**config.mk**
```make
export PLATFORM = ihp-sg13g2
export DESIGN_NAME = fractional_n_divider
export DESIGN_NICKNAME = d
export VERILOG_FILES = /design/src/rtl/fractional_n_pkg.sv /design/src/rtl/mash111_modulator.sv /design/src/rtl/fractional_n_divider.sv
export SDC_FILE = /design/constraint.sdc
export NUM_CORES = 1
export LEC_CHECK = 0
export ABC_AREA = 1
export ABC_CLOCK_PERIOD_IN_PS = 5800
export BUFFER_PORTS_ARGS = -buffer_cell sg13g2_buf_2
export CORE_MARGIN = 25
export CORE_UTILIZATION = 30
export DETAILED_ROUTE_END_ITERATION = 8
export PLACE_DENSITY_LB_ADDON = 0.3
export SYNTH_ARGS = -nofsm -noshare
export SYNTH_HDL_FRONTEND = slang
export SYNTH_SLANG_ARGS = --single-unit
```
**constraint.sdc**
```tcl
create_clock -name Fin -period 5.8 [get_ports Fin]
set_input_delay 0.29 -clock Fin [delete_from_list [all_inputs] [get_ports Fin]]
set_output_delay 0.29 -clock Fin [all_outputs]
set_load 0.1 [all_outputs]
```
**src/rtl/fractional_n_pkg.sv**
```systemverilog
// fractional_n_pkg: shared constants and types for the fractional-N divider.
package fractional_n_pkg;
    localparam int P_W = 5;
    localparam int S_W = 3;
    localparam int INT_W = P_W + S_W;
    localparam int FRAC_W = 24;
    localparam int N_MIN = (2**S_W) * (2**S_W - 1);
    localparam int N_MAX = 2**INT_W - 1;
    typedef logic signed [3:0] mash_t;
endpackage

```
**src/rtl/mash111_modulator.sv**
```systemverilog
// mash111_modulator: three cascaded accumulators with noise-shaped carry recombination.
module mash111_modulator
    import fractional_n_pkg::*;
#(
    parameter int FRAC_WIDTH = FRAC_W
) (
    input  logic                  Fin,
    input  logic                  rst_n,
    input  logic                  step_en,
    input  logic [FRAC_WIDTH-1:0] Fraction,
    output mash_t                 mash_out
);
    logic [FRAC_WIDTH-1:0] acc1, acc2, acc3;
    logic [FRAC_WIDTH:0] s1, s2, s3;
    logic c1, c2, c3, c2_d, c3_d, c3_dd;

    assign s1 = {1'b0, acc1} + {1'b0, Fraction};
    assign s2 = {1'b0, acc2} + {1'b0, s1[FRAC_WIDTH-1:0]};
    assign s3 = {1'b0, acc3} + {1'b0, s2[FRAC_WIDTH-1:0]};

    always_ff @(posedge Fin or negedge rst_n) begin
        if (!rst_n) begin
            {acc1, acc2, acc3} <= '0;
            {c1, c2, c3, c2_d, c3_d, c3_dd} <= '0;
        end else if (step_en) begin
            acc1 <= s1[FRAC_WIDTH-1:0];
            acc2 <= s2[FRAC_WIDTH-1:0];
            acc3 <= s3[FRAC_WIDTH-1:0];
            c1 <= s1[FRAC_WIDTH];
            c2 <= s2[FRAC_WIDTH];
            c3 <= s3[FRAC_WIDTH];
            c2_d <= c2;
            c3_d <= c3;
            c3_dd <= c3_d;
        end
    end

    // 4-bit wrap in intermediates is harmless: the final sum always lies in -3..+4
    assign mash_out = $signed({3'b0, c1}) + $signed({3'b0, c2}) - $signed({3'b0, c2_d})
                    + $signed({3'b0, c3}) - $signed({2'b0, c3_d, 1'b0}) + $signed({3'b0, c3_dd});
endmodule

```
**src/rtl/fractional_n_divider.sv**
```systemverilog
// fractional_n_divider: pulse-swallow divider whose ratio is dithered by a MASH 1-1-1 modulator.
// Define FRACN_DITHER_EN to XOR a 16-bit LFSR bit into Fraction bit 0 each period.
module fractional_n_divider
    import fractional_n_pkg::*;
#(
    parameter int P_WIDTH = P_W,
    parameter int S_WIDTH = S_W,
    parameter int INT_WIDTH = INT_W,
    parameter int FRAC_WIDTH = FRAC_W
) (
    input  logic                  Fin,
    input  logic                  rst_n,
    input  logic [INT_WIDTH-1:0]  Integer,
    input  logic [FRAC_WIDTH-1:0] Fraction,
    output logic                  Fout
);
    localparam logic signed [INT_WIDTH+1:0] N_LO = (INT_WIDTH+2)'((2**S_WIDTH) * (2**S_WIDTH - 1));
    localparam logic signed [INT_WIDTH+1:0] N_HI = (INT_WIDTH+2)'(2**INT_WIDTH - 1);
    localparam logic [S_WIDTH:0] PRE_LONG = (S_WIDTH+1)'(2**S_WIDTH);
    localparam logic [S_WIDTH:0] PRE_SHORT = (S_WIDTH+1)'(2**S_WIDTH - 1);

    logic run, ld;
    logic [S_WIDTH:0] pre, pre_n;
    logic [P_WIDTH-1:0] p_left, p_n;
    logic [S_WIDTH-1:0] s_left, s_n;
    logic [FRAC_WIDTH-1:0] frac;
    logic signed [INT_WIDTH+1:0] n_raw;
    logic [INT_WIDTH-1:0] n_ld;
    mash_t mash_out;

    // the first edge after reset loads a period just like a period end does
    assign ld = Fout | ~run;

`ifdef FRACN_DITHER_EN
    logic [15:0] lfsr;
    always_ff @(posedge Fin or negedge rst_n) begin
        if (!rst_n) lfsr <= 16'hACE1;
        else if (ld) lfsr <= {lfsr[0] ^ lfsr[2] ^ lfsr[3] ^ lfsr[5], lfsr[15:1]};
    end
    assign frac = Fraction ^ {{(FRAC_WIDTH-1){1'b0}}, lfsr[0]};
`else
    assign frac = Fraction;
`endif

    mash111_modulator #(.FRAC_WIDTH(FRAC_WIDTH)) u_mash (
        .Fin(Fin),
        .rst_n(rst_n),
        .step_en(ld),
        .Fraction(frac),
        .mash_out(mash_out)
    );

    assign n_raw = $signed({2'b0, Integer}) + (INT_WIDTH+2)'(mash_out);
    assign n_ld = n_raw < N_LO ? N_LO[INT_WIDTH-1:0] : n_raw > N_HI ? N_HI[INT_WIDTH-1:0] : n_raw[INT_WIDTH-1:0];

    // pre counts down one prescaler cycle; the first s_left cycles of a period are one longer
    always_comb begin
        p_n = ld ? n_ld[INT_WIDTH-1:S_WIDTH] - 1'b1 : pre == '0 ? p_left - 1'b1 : p_left;
        s_n = ld ? n_ld[S_WIDTH-1:0] : (pre == '0 && s_left != '0) ? s_left - 1'b1 : s_left;
        pre_n = (ld || pre == '0) ? (s_n != '0 ? PRE_LONG : PRE_SHORT) : pre - 1'b1;
    end

    always_ff @(posedge Fin or negedge rst_n) begin
        if (!rst_n) begin
            {run, pre, p_left, s_left, Fout} <= '0;
        end else begin
            run <= 1'b1;
            pre <= pre_n;
            p_left <= p_n;
            s_left <= s_n;
            Fout <= pre_n == '0 && p_n == '0;
        end
    end
endmodule

```
; Word-level counts from Yosys, hierarchy flattened
; Cells that the tools add are included.
[totals]
register_bits = 92
inputBits = 34
[op_classes]
add_sub_neg = 13
magnitude_cmp = 2
n_mux = 8
bitwise = 2
n_reduce_logical = 8
[op_table]
columns = cell, n
row1 = $add A24 B24 Y25, 3
row2 = $mux W8, 2
row3 = $add A9 B4 Y10, 1
row4 = $gt A10 B9 Y1 const B, 1
row5 = $lt A10 B7 Y1 const B, 1
row6 = $mux W5, 2
row7 = $sub A5 B1 Y5 const B, 2
row8 = $add A4 B2 Y4, 2
row9 = $logic_not A4 Y1, 2
row10 = $mux W4, 2
row11 = $mux W3, 2
row12 = $reduce_bool A3 Y1, 2
row13 = $logic_not A5 Y1, 1
row14 = $sub A4 B1 Y4 const B, 1
row15 = $sub A4 B2 Y4, 1
row16 = $sub A4 B3 Y4, 1
row17 = $sub A3 B1 Y3 const B, 1
row18 = $add A1 B1 Y2, 1
row19 = $logic_and A1 B1 Y1, 2
row20 = $logic_or A1 B1 Y1, 1
row21 = $not A1 Y1, 1
row22 = $or A1 B1 Y1, 1

; Longest topological paths before layout
; Gate-level depths: netlist (run 1).
[logic_depth]
word_depth = 15
ltp_mapped = 40
depth_no_buf = 40

; Hierarchy
; Synthesis (run 1) repeated with hierarchy kept, for this count alone.
[hier_totals]
cells_unflattened = 1063
hier_area_um2 = 13031.0
[by_module_without_submodules]
columns = mod, n_inst, cells_each, area_per_inst_um2, seq_area_each_um2
row1 = mash111_modulator, 1, 895, 11008.0, 3821.1
row2 = fractional_n_divider, 1, 168, 2023.1, 685.8

; Worst setup path before layout (run 1)
; OpenSTA, ideal clock, no wires.
[synth_path]
kind = input-to-reg
start = input Fraction[0]
end = register u_mash.acc3[23]
setup_time_ns = 0.119
arrival_time_ns = 2.959
required_ns = 5.681
path_slack_ns = 2.721
path_stages = 34
path_cell_list = nand2_2 o21ai_1 nand2_2 nand3_1 nand2_1 o21ai_1 nand2b_2 nand2b_2 nand3_1 nand2b_2 nand2_1 xnor2_1 nand2_2 nor2b_2 nand3_1 nand2_1 nand3_1 nand2_2 nand3_1 nand2_2 xnor2_1 nand3_1 nand2_2 nand3_1 nand2_2 nand3_1 nand2_2 nand3_1 nand2_2 nand3_1 nand2_2 nand2_1 nand3_1 nand2_1
[synth_between]
elab_chain_len = 3
[synth_rtl]
columns = element, line
row1 = "start, declared", fractional_n_divider.sv:14  ; input logic [FRAC_WIDTH-1:0] Fraction,
row2 = $add A24 B24 Y25, mash111_modulator.sv:17  ; assign s1 = {1'b0, acc1} + {1'b0, Fraction};
row3 = $add A24 B24 Y25, mash111_modulator.sv:18  ; assign s2 = {1'b0, acc2} + {1'b0, s1[FRAC_WIDTH-1:0]};
row4 = $add A24 B24 Y25, mash111_modulator.sv:19  ; assign s3 = {1'b0, acc3} + {1'b0, s2[FRAC_WIDTH-1:0]};
row5 = "end signal, assigned", mash111_modulator.sv:28  ; acc3 <= s3[FRAC_WIDTH-1:0];
row6 = "end, declared", mash111_modulator.sv:13  ; logic [FRAC_WIDTH-1:0] acc1, acc2, acc3;
; No other way between the ends.
; A chain may end at the register's enable or synchronous reset.

; Worst setup path after layout (run 1)
[layout_path]
start = register u_mash.acc1[0]
end = register u_mash.acc3[23]
[layout_between]
elab_chain_len = 3
[layout_rtl]
columns = element, line
row1 = "start, declared", mash111_modulator.sv:13
row2 = "start signal, assigned", mash111_modulator.sv:26  ; acc1 <= s1[FRAC_WIDTH-1:0];
row3 = $add A24 B24 Y25, mash111_modulator.sv:17
row4 = $add A24 B24 Y25, mash111_modulator.sv:18
row5 = $add A24 B24 Y25, mash111_modulator.sv:19
; No other way between the ends.

==> flow_summary.json, run 1 <==
{
  "outcome": "finished with violations",
  "violations": "max-fanout violations",
  "synthTopCellsByArea": "dfrbpq_1 (37%), nand2_1 (13%), nor2_1 (8.3%)",
  "cpMostUsedCell": "nand3_1",
  "startpoint_type": "register",
  "syn_avg_cell_area_um2": 12.3,
  "busiest_layer": "Metal2",
  "diodes": 0,
  "utilization": 0.333,
  "tritoncts": "done",
  "postCtsResizedCells": 0,
  "syn_inst": 993,
  "synth_nets": 1027,
  "worst-setup-path-type": "register to register",
  "metal4_usage": 0,
  "place_congestion": 0.442,
  "worstPathArrival_ps": 3740,
  "drcViolationCount": 0,
  "drv_slew": 0,
  "seqCellArea_um2": 4510,
  "port_buffers": 34,
  "grt_use_total": 0.0412,
  "grt_remaining_overflow": 0,
  "path_max_fanout": 4,
  "syn_area_um2": 12300,
  "min_period_ps": 3550,
  "tns_ps": 0,
  "slowest_delay_ps": 220,
  "io_pins": 35,
  "antenna_found_initial": 0,
  "antenna_left": 0,
  "postCtsHoldBufs": 0,
  "relSlewSlack": 0.885,
  "nWellTaps": 0,
  "fin_crit_sh": 0.611,
  "final_nets": 1098,
  "synth_ff_type": "dfrbpq_1",
  "path_clk_slew_ps": 30,
  "drt-total-wl_mm": 19.4,
  "dieHeight_um": 252,
  "initial_utilization": 0.304,
  "clk_latency_ps": 310,
  "drt-initial-drc-count": 196,
  "use_metal3": 0.0705,
  "fill_cells": 2704,
  "root_buffer": "buf_8",
  "drive_gt1_frac": 0.0910,
  "viasPerCell": 5.44,
  "instances_no_fill": 1066,
  "h-tree-depth": 4,
  "dp_slack_ps": 2130,
  "multi_input_area_um2": 6990,
  "core_um2": 40400,
  "cp_data_required_time_ps": 5990,
  "setup_viol": 0,
  "maxCapViolations": 0,
  "skew_ps": 15.8,
  "ys.warnings.count": 1,
  "cts_setup_buffers": 0,
  "dp_hpwl_mm": 15.4,
  "finalHoldViolCount": 0,
  "synth.most_common_cell": "nand2_1",
  "place_inst": 1045,
  "first_global_vias": 5966,
  "ys_seq_area_frac": 0.368,
  "rsz0062_at_grt": "false",
  "numCtsBuffers": 17,
  "fin_ws_ps": 2250,
  "die_w_um": 252,
  "yosys-top-cells-count": "nand2_1 (228), nor2_1 (140), inv_1 (108), dfrbpq_1 (92), a21oi_1 (86)",
  "grt_pass1_wl_mm": 32.6,
  "wl_per_cell_um": 18.2,
  "synth_largest_area_cell": "dfrbpq_1",
  "vias": 5801,
  "yosysUniqueCellTypes": 29,
  "die-area_um2": 63600,
  "dr.pass1.iters": 4,
  "globalRoutemetal2Util": 0.0966,
  "clockBufferDepth": 2,
  "core.rowCount": 53,
  "max_freq_mhz": 282,
  "synth_top_area_share": 0.368,
  "hold_path.class": "input port to asynchronous set/reset pin",
  "grt_max_degree": 17,
  "end_kind": "register",
  "drv_fanout": 1,
  "numClockSinks": 92,
  "worst_pin_slew_ps": 289,
  "area_growth_pct": 9.72,
  "critPathSlowestCell": "dfrbpq_1",
  "ys_ff_latch": 92
}
## worst max-delay path: cells and delay by family, from the launching register on
family	cells	cell delay, ps
simple gates	28	2490
xor+xnor	3	410
compound gates	2	320
flops	1	220
## per-stage QoR
| step | cell area [µm²] | hold slack [ps] |
|---|---|---|
| after floorplan | 12300 | 259 |
| after global placement | 12700 | 270 |
| after detailed placement | 12700 | 276 |
| after CTS | 13500 | 227 |
| after global routing | 13500 | 189 |
| final | 13500 | 236 |
## logic make-up after synthesis
logic type	Yosys count	share of synthesized area
AOI/OAI and AO/OA	133	0.101
xor gates and xnor gates	79	0.0935
buffers and inverters	129	0.0619
DFF	92	0.368
muxes	6	0.00888
other	1	0.000592
and+or+nand+nor	553	0.366
## layer usage
layer	routed length, µm	up-vias
Metal1	-	3336
Metal3	8580	22
Metal4	186	0
Metal5	0	-
Metal2	10600	2443
## flip-flops by register name, indices dropped and copies added (netlist names)
register / cells
u_mash.c3: 1
u_mash.c2_d: 1
u_mash.c1: 1
u_mash.acc3: 24
p_left: 5
s_left: 3
Fout: 1
u_mash.c3_d: 1
u_mash.acc1: 24
u_mash.acc2: 24
run: 1
pre: 4
u_mash.c3_dd: 1
u_mash.c2: 1
## worst paths after layout
path / end / from / depth (start not counted) / slack [ps]
max in group asynchronous: u_mash.acc1[10] / rst_n / 4 / 4710
min in group Fin: u_mash.acc1[0] / Fraction[0] / 3 / 280
worst min-delay path: u_mash.c1 / rst_n / 1 / 240
worst max register to register: u_mash.acc3[23] / u_mash.acc1[0] / 33 / 2250
worst max-delay path: u_mash.acc3[23] / u_mash.acc1[0] / 33 / 2250
worst min register to register: u_mash.acc3[0] / u_mash.acc3[0] / 1 / 280
## final cells by class
class | instances | area share
sequential | 92 | 0.335
timing repair buffer | 73 | 0.0440
clock inverter | 4 | 0.00162
inverter | 108 | 0.0437
tie | 1 | 0.000540
multi-input combinational | 771 | 0.519
clock buffer | 17 | 0.0557
## placed cells by master (no fill, tap or decap), types with 2 or more instances in the layout
cell,netlist,layout
buf_1,19,39
buf_16,0,16
nor2b_2,3,3
or2_2,3,3
a21oi_1,86,86
nand3b_1,10,10
nand2b_1,36,36
nor4_1,2,2
nand2_1,228,228
nor2b_1,18,18
nand2b_2,4,4
nor2_2,2,2
o21ai_1,34,34
xnor2_1,59,59
or2_1,6,6
nor2_1,140,140
mux2_1,6,6
xor2_1,20,20
dfrbpq_1,92,92
inv_1,108,112
nand2_2,32,32
a22oi_1,8,8
a21o_1,3,3
nand3_1,64,64
a21oi_2,2,2
and2_1,4,4
buf_2,1,34
Power of run 1 is not shown: default switching activity piles up to over one toggle a cycle in this logic, so the estimate is an artifact.
==> run 2: changes to the inputs <==
--- a/config.mk
+++ b/config.mk
@@ -6,7 +6,7 @@
 export NUM_CORES = 1
 export LEC_CHECK = 0
 export ABC_AREA = 1
-export ABC_CLOCK_PERIOD_IN_PS = 5800
+export ABC_CLOCK_PERIOD_IN_PS = 3580
 export BUFFER_PORTS_ARGS = -buffer_cell sg13g2_buf_2
 export CORE_MARGIN = 25
 export CORE_UTILIZATION = 30
==> constraint.sdc (replaced) <==
create_clock -name Fin -period 3.58 [get_ports Fin]
set_input_delay 0.179 -clock Fin [delete_from_list [all_inputs] [get_ports Fin]]
set_output_delay 0.179 -clock Fin [all_outputs]
set_load 0.1 [all_outputs]
==> run 2 against run 1 <==
Effect of this change:
- non-clock buffer count grew 41
- cell count grew 3.8%
- first-iteration DRC count grew 16%
- global-route usage is essentially flat
- the run still ends with max-fanout violations unresolved
- critical path depth grew 3
- sequential cell count is the same
- highest routed layer is now Metal5
- count of clock-buffer cells in the layout is the same
- cell area grew 2.9%
- die area is the same
- utilization grew 0.95 points
- hold slack lost 59 ps
==> flow_summary.json, run 2 (same netlist as run 1, synthesis figures left out) <==
{
  "numCtsBuffers": 17,
  "startpoint_type": "register",
  "die_w_um": 252,
  "h-tree-depth": 4,
  "rsz0062_at_grt": "true",
  "finalHoldViolCount": 0,
  "wl_per_cell_um": 17.8,
  "hold_path.class": "input port to register",
  "outcome": "finished with violations",
  "fin_crit_sh": 0.942,
  "path_clk_slew_ps": 30,
  "antenna_found_initial": 0,
  "die-area_um2": 63600,
  "violations": "max-fanout violations",
  "max_freq_mhz": 296,
  "dr.pass1.iters": 4,
  "worstPathArrival_ps": 3550,
  "final_common_cell": "nand2_1",
  "drv_slew": 0,
  "first_global_vias": 5886,
  "core.rowCount": 53,
  "min_period_ps": 3370,
  "mostFrequentLayoutCells": "nand2_1 (208), nor2_1 (137), inv_1 (112)",
  "nWellTaps": 0,
  "final_nets": 1139,
  "end_kind": "register",
  "cpMostUsedCell": "nand2_2",
  "reg_top3": "u_mash.acc1 x24, u_mash.acc2 x24, u_mash.acc3 x24",
  "drt-total-wl_mm": 19.7,
  "postCtsHoldBufs": 0,
  "drt-initial-drc-count": 228,
  "slowest_delay_ps": 190,
  "dp_hpwl_mm": 15.6,
  "numClockSinks": 92,
  "clk_latency_ps": 300,
  "initial_utilization": 0.304,
  "drcViolationCount": 0,
  "worst-setup-path-type": "register to register",
  "clockBufferDepth": 2,
  "viasPerCell": 5.33,
  "area_growth_pct": 12.9,
  "antenna_left": 0,
  "grt_pass1_wl_mm": 32.0,
  "dieHeight_um": 252,
  "io_pins": 35,
  "tritoncts": "done",
  "place_congestion": 0.442,
  "worst_pin_slew_ps": 283,
  "grt_remaining_overflow": 0,
  "root_buffer": "buf_8",
  "maxCapViolations": 0,
  "relSlewSlack": 0.887,
  "grt_use_total": 0.0408,
  "drive_gt1_frac": 0.110,
  "tns_ps": 0,
  "fill_cells": 2718,
  "skew_ps": 11.8,
  "path_max_fanout": 4,
  "vias": 5903,
  "critPathSlowestCell": "dfrbpq_2",
  "diodes": 0,
  "drv_fanout": 1,
  "setup_viol": 0,
  "core_um2": 40400,
  "grt_max_degree": 17,
  "cp_data_required_time_ps": 3760,
  "port_buffers": 34
}
==> run 2: cell count changes in the layout (fill, tap and decap cells not counted) <==
cell / previous run / this run
buf_1: 39 / 80
nand2_1: 228 / 208
nand2_2: 32 / 52
nor2_1: 140 / 137
nor2_2: 2 / 5
dfrbpq_1: 92 / 90
dfrbpq_2: 0 / 2
==> run 2: per-stage QoR <==
stage | worst slack, ps | std cells | utilization | instance area (µm²) | hold slack [ps]
after floorplan | 576 | 993 | - | 12300 | 259
after global placement | 51.7 | 1053 | 0.315 | 12700 | 271
after detailed placement | 43.9 | 1053 | 0.315 | 12700 | 273
after CTS | 64.9 | 1074 | 0.335 | 13500 | 158
after global routing | -193 | 1107 | 0.343 | 13800 | 167
final | 207 | 1107 | 0.343 | 13800 | 177
==> run 2: layout make-up <==
class                           instances  area [µm²]  area share
Clock inverter                          4        21.8     0.00157
Tie cell                                1        7.26    0.000525
Multi-Input combinational cell        771        7070       0.511
Timing Repair Buffer                  114         889      0.0643
Sequential cell                        92        4510       0.326
Clock buffer                           17         749      0.0542
Inverter                              108         588      0.0425
==> run 2: repair_timing <==
item,in CTS,in global routing
setup buffers,0,33
resized for setup,0,25
endpoints found under the setup margin,0,8
endpoints found under the hold margin,0,0
==> run 2: worst paths after layout <==
path / slack (ps) / depth (start not counted) / end / startpoint
min reg2reg: 280 / 1 / u_mash.acc3[0] / u_mash.acc3[0]
max reg2reg: 210 / 36 / u_mash.c3 / u_mash.acc1[0]
min: 180 / 4 / u_mash.c1 / Fraction[23]
max: 210 / 36 / u_mash.c3 / u_mash.acc1[0]
min in group asynchronous: 290 / 2 / u_mash.acc3[23] / rst_n
max in group asynchronous: 2480 / 5 / u_mash.acc1[10] / rst_n
==> run 2: metal layers <==
layer / vias up / track usage / wire (µm)
Metal1: 3424 / - / -
Metal2: 2446 / 0.0951 / 10800
Metal3: 29 / 0.0702 / 8710
Metal4: 4 / 0 / 183
Metal5: - / 0 / 44
==> run 2: critical path: cells and delay by family, from the launching register on <==
kind	cells	cell delay [ps]
flops	1	190
compound gates	2	210
xor+xnor	2	220
simple gates	31	2530
buf+inv	1	80
Power of run 2 is left out for the same reason.
==> run 3: changes to the inputs <==
--- a/config.mk
+++ b/config.mk
@@ -6,12 +6,13 @@
 export NUM_CORES = 1
 export LEC_CHECK = 0
 export ABC_AREA = 1
-export ABC_CLOCK_PERIOD_IN_PS = 3580
+export ABC_CLOCK_PERIOD_IN_PS = 2900
 export BUFFER_PORTS_ARGS = -buffer_cell sg13g2_buf_2
 export CORE_MARGIN = 25
-export CORE_UTILIZATION = 30
+export CORE_UTILIZATION = 55
 export DETAILED_ROUTE_END_ITERATION = 8
 export PLACE_DENSITY_LB_ADDON = 0.3
 export SYNTH_ARGS = -nofsm -noshare
 export SYNTH_HDL_FRONTEND = slang
+export SYNTH_HIERARCHICAL = 1
 export SYNTH_SLANG_ARGS = --single-unit
==> constraint.sdc (replaced) <==
create_clock -name Fin -period 2.9 [get_ports Fin]
set_input_delay 0.145 -clock Fin [delete_from_list [all_inputs] [get_ports Fin]]
set_output_delay 0.145 -clock Fin [all_outputs]
set_load 0.1 [all_outputs]
==> run 3 against run 2 <==
Effect of this change:
- the flow finishes with violations (max-fanout violations, negative setup slack)
- register-to-register slack got worse by 880 ps
- non-clock buffer count is 280 higher
- fmax fell by 5.7%
- synthesized cell count up 7.0%
- die area is 35% lower
- wire length up 34%
- hold slack lost 98 ps
- cell count up 32%
- sequential cell count is the same
- cell area increased by 21%
- setup slack lost 880 ps
==> flow_summary.json, run 3 <==
{
  "wirelength_metal2_mm": 15.1,
  "drive_gt1_frac": 0.164,
  "drv_slew": 0,
  "final_nets": 1488,
  "maxCapViolations": 0,
  "root_buffer": "buf_8",
  "min_period_ps": 3570,
  "cpMostUsedCell": "buf_1",
  "drcViolationCount": 0,
  "multi_input_area_um2": 7820,
  "numCtsBuffers": 17,
  "initial_utilization": 0.563,
  "routed.top_layer": "Metal5",
  "syn_inst": 1063,
  "yosysUniqueCellTypes": 33,
  "cp_data_required_time_ps": 3070,
  "ys_ff_latch": 92,
  "metal3_length_mm": 9.40,
  "worstPathArrival_ps": 3740,
  "core_um2": 23200,
  "syn_area_um2": 13000,
  "dp_slack_ps": -336,
  "io_pins": 35,
  "seqCellArea_um2": 4510,
  "skew_ps": 10.5,
  "worst-setup-path-type": "register to register",
  "wl_per_cell_um": 18.1,
  "worst_pin_slew_ps": 265,
  "place_congestion": 0.472,
  "grt_max_degree": 17,
  "ys.warnings.count": 4,
  "drt-total-wl_mm": 26.4,
  "fin_ws_ps": -675,
  "synth_nets": 1097,
  "violations": "max-fanout violations, negative setup slack",
  "numClockSinks": 92,
  "yosys-top-cells-count": "nand2_1 (224), nor2_1 (125), inv_1 (112), a21oi_1 (92), dfrbpq_1 (92)",
  "rsz0062_at_grt": "true",
  "synth_largest_area_cell": "dfrbpq_1",
  "dr.pass1.iters": 5,
  "mostFrequentLayoutCells": "buf_1 (336), nand2_1 (197), nor2_1 (121)",
  "port_buffers": 34,
  "clk_latency_ps": 310,
  "synth_top_area_share": 0.346,
  "critPathSlowestCell": "dfrbpq_2",
  "antenna_found_initial": 0,
  "outcome": "finished with violations",
  "end_kind": "register",
  "synth.most_common_cell": "nand2_1",
  "hold_path.class": "input port to asynchronous set/reset pin",
  "fill_cells": 1115,
  "viasPerCell": 5.48,
  "path_clk_slew_ps": 30,
  "clockBufferDepth": 2,
  "rrSetupSlack_ps": -670,
  "synthTopCellsByArea": "dfrbpq_1 (35%), nand2_1 (12%), nand2_2 (7.1%)",
  "dp_hpwl_mm": 17.1,
  "grt_use_total": 0.0818,
  "synth_ff_type": "dfrbpq_1",
  "die_w_um": 204,
  "startpoint_type": "register",
  "dieHeight_um": 204,
  "antenna_left": 0,
  "nWellTaps": 0,
  "reg_top3": "u_mash/acc1 x24, u_mash/acc2 x24, u_mash/acc3 x24",
  "finalHoldViolCount": 0,
  "h-tree-depth": 4,
  "ys_seq_area_frac": 0.346,
  "drt-initial-drc-count": 441,
  "first_global_vias": 7410,
  "final_common_cell": "buf_1",
  "slowest_delay_ps": 210,
  "fin_crit_sh": 1.23,
  "setup_viol": 16,
  "syn_avg_cell_area_um2": 12.3,
  "max_freq_mhz": 280,
  "grt_pass1_wl_mm": 41.9,
  "path_max_fanout": 5,
  "area_growth_pct": 28.7,
  "dr_wl_metal4_mm": 1.88,
  "relSlewSlack": 0.894,
  "die-area_um2": 41600,
  "drv_fanout": 1,
  "core.rowCount": 40,
  "tritoncts": "done",
  "grt_remaining_overflow": 0,
  "vias": 7975,
  "diodes": 0
}
[run 3: changes by cell type in the layout (fill, tap and decap cells not counted), moves of 13 or more]
cell | previous run | this run
buf_1 | 80 | 336
nand2_2 | 52 | 112
nand3_1 | 64 | 90
buf_2 | 34 | 55
nor2_1 | 137 | 121
xnor2_1 | 59 | 46
[run 3: per-stage QoR]
stage          utilization  cell area (µm²)  cells  TNS [ps]  hold WS [ps]
2_1_floorplan            -            13000   1063         0           242
3_3_place_gp         0.636            14700   1296     -1090           272
3_5_place_dp         0.636            14700   1296     -2010           287
4_1_cts              0.713            16500   1440     -2860          64.2
5_1_grt              0.725            16800   1456    -10840          55.3
6_report             0.725            16800   1456     -5550          79.4
[run 3: worst paths after layout]
check,startpoint,cells after the start,endpoint
worst max-delay path,u_mash/acc1[1],41,u_mash/acc3[4]
worst min-delay path,rst_n,1,u_mash/acc1[20]
worst max register to register,u_mash/acc1[1],41,u_mash/acc3[4]
worst min register to register,u_mash/acc3[0],1,u_mash/acc3[0]
max in group asynchronous,rst_n,4,u_mash/acc3[8]
min in group Fin,Fraction[23],4,u_mash/c1
[run 3: kinds of logic after synthesis]
kind of cell              Yosys count  share of synthesized area
xor gates and xnor gates           77                     0.0858
DFF                                92                      0.346
AOI/OAI and AO/OA                 123                     0.0863
and+or+nand+nor                   625                      0.406
buffers and inverters             140                     0.0684
other                               1                   0.000557
muxes                               5                    0.00710
[run 3: cell type report]
class / instances / area share
tie: 1 / 0.000433
multi-input combinational: 830 / 0.466
clock inverter: 4 / 0.00130
timing repair buffer: 394 / 0.179
inverter: 118 / 0.0396
clock buffer: 17 / 0.0447
sequential: 92 / 0.269
[run 3: per-layer routing]
layer | GRT usage | up-vias
Metal1 | - | 4190
Metal2 | 0.230 | 3474
Metal3 | 0.110 | 308
Metal4 | 0.000738 | 3
Metal5 | 0 | -
[run 3: repair_timing]
item / CTS / global route
resized for setup: 29 / 43
pin swaps: 37 / 33
endpoints found under the setup margin: 12 / 25
setup buffers: 129 / 56
hold buffers: 0 / 0
[run 3: critical path: cells and delay by family (launching register included)]
| family | cells | cell delay [ps] |
|---|---|---|
| flops | 1 | 210 |
| compound gates | 3 | 290 |
| simple gates | 6 | 400 |
| buf+inv | 29 | 2090 |
| xor+xnor | 3 | 450 |
Power of run 3 is left out for the same reason.
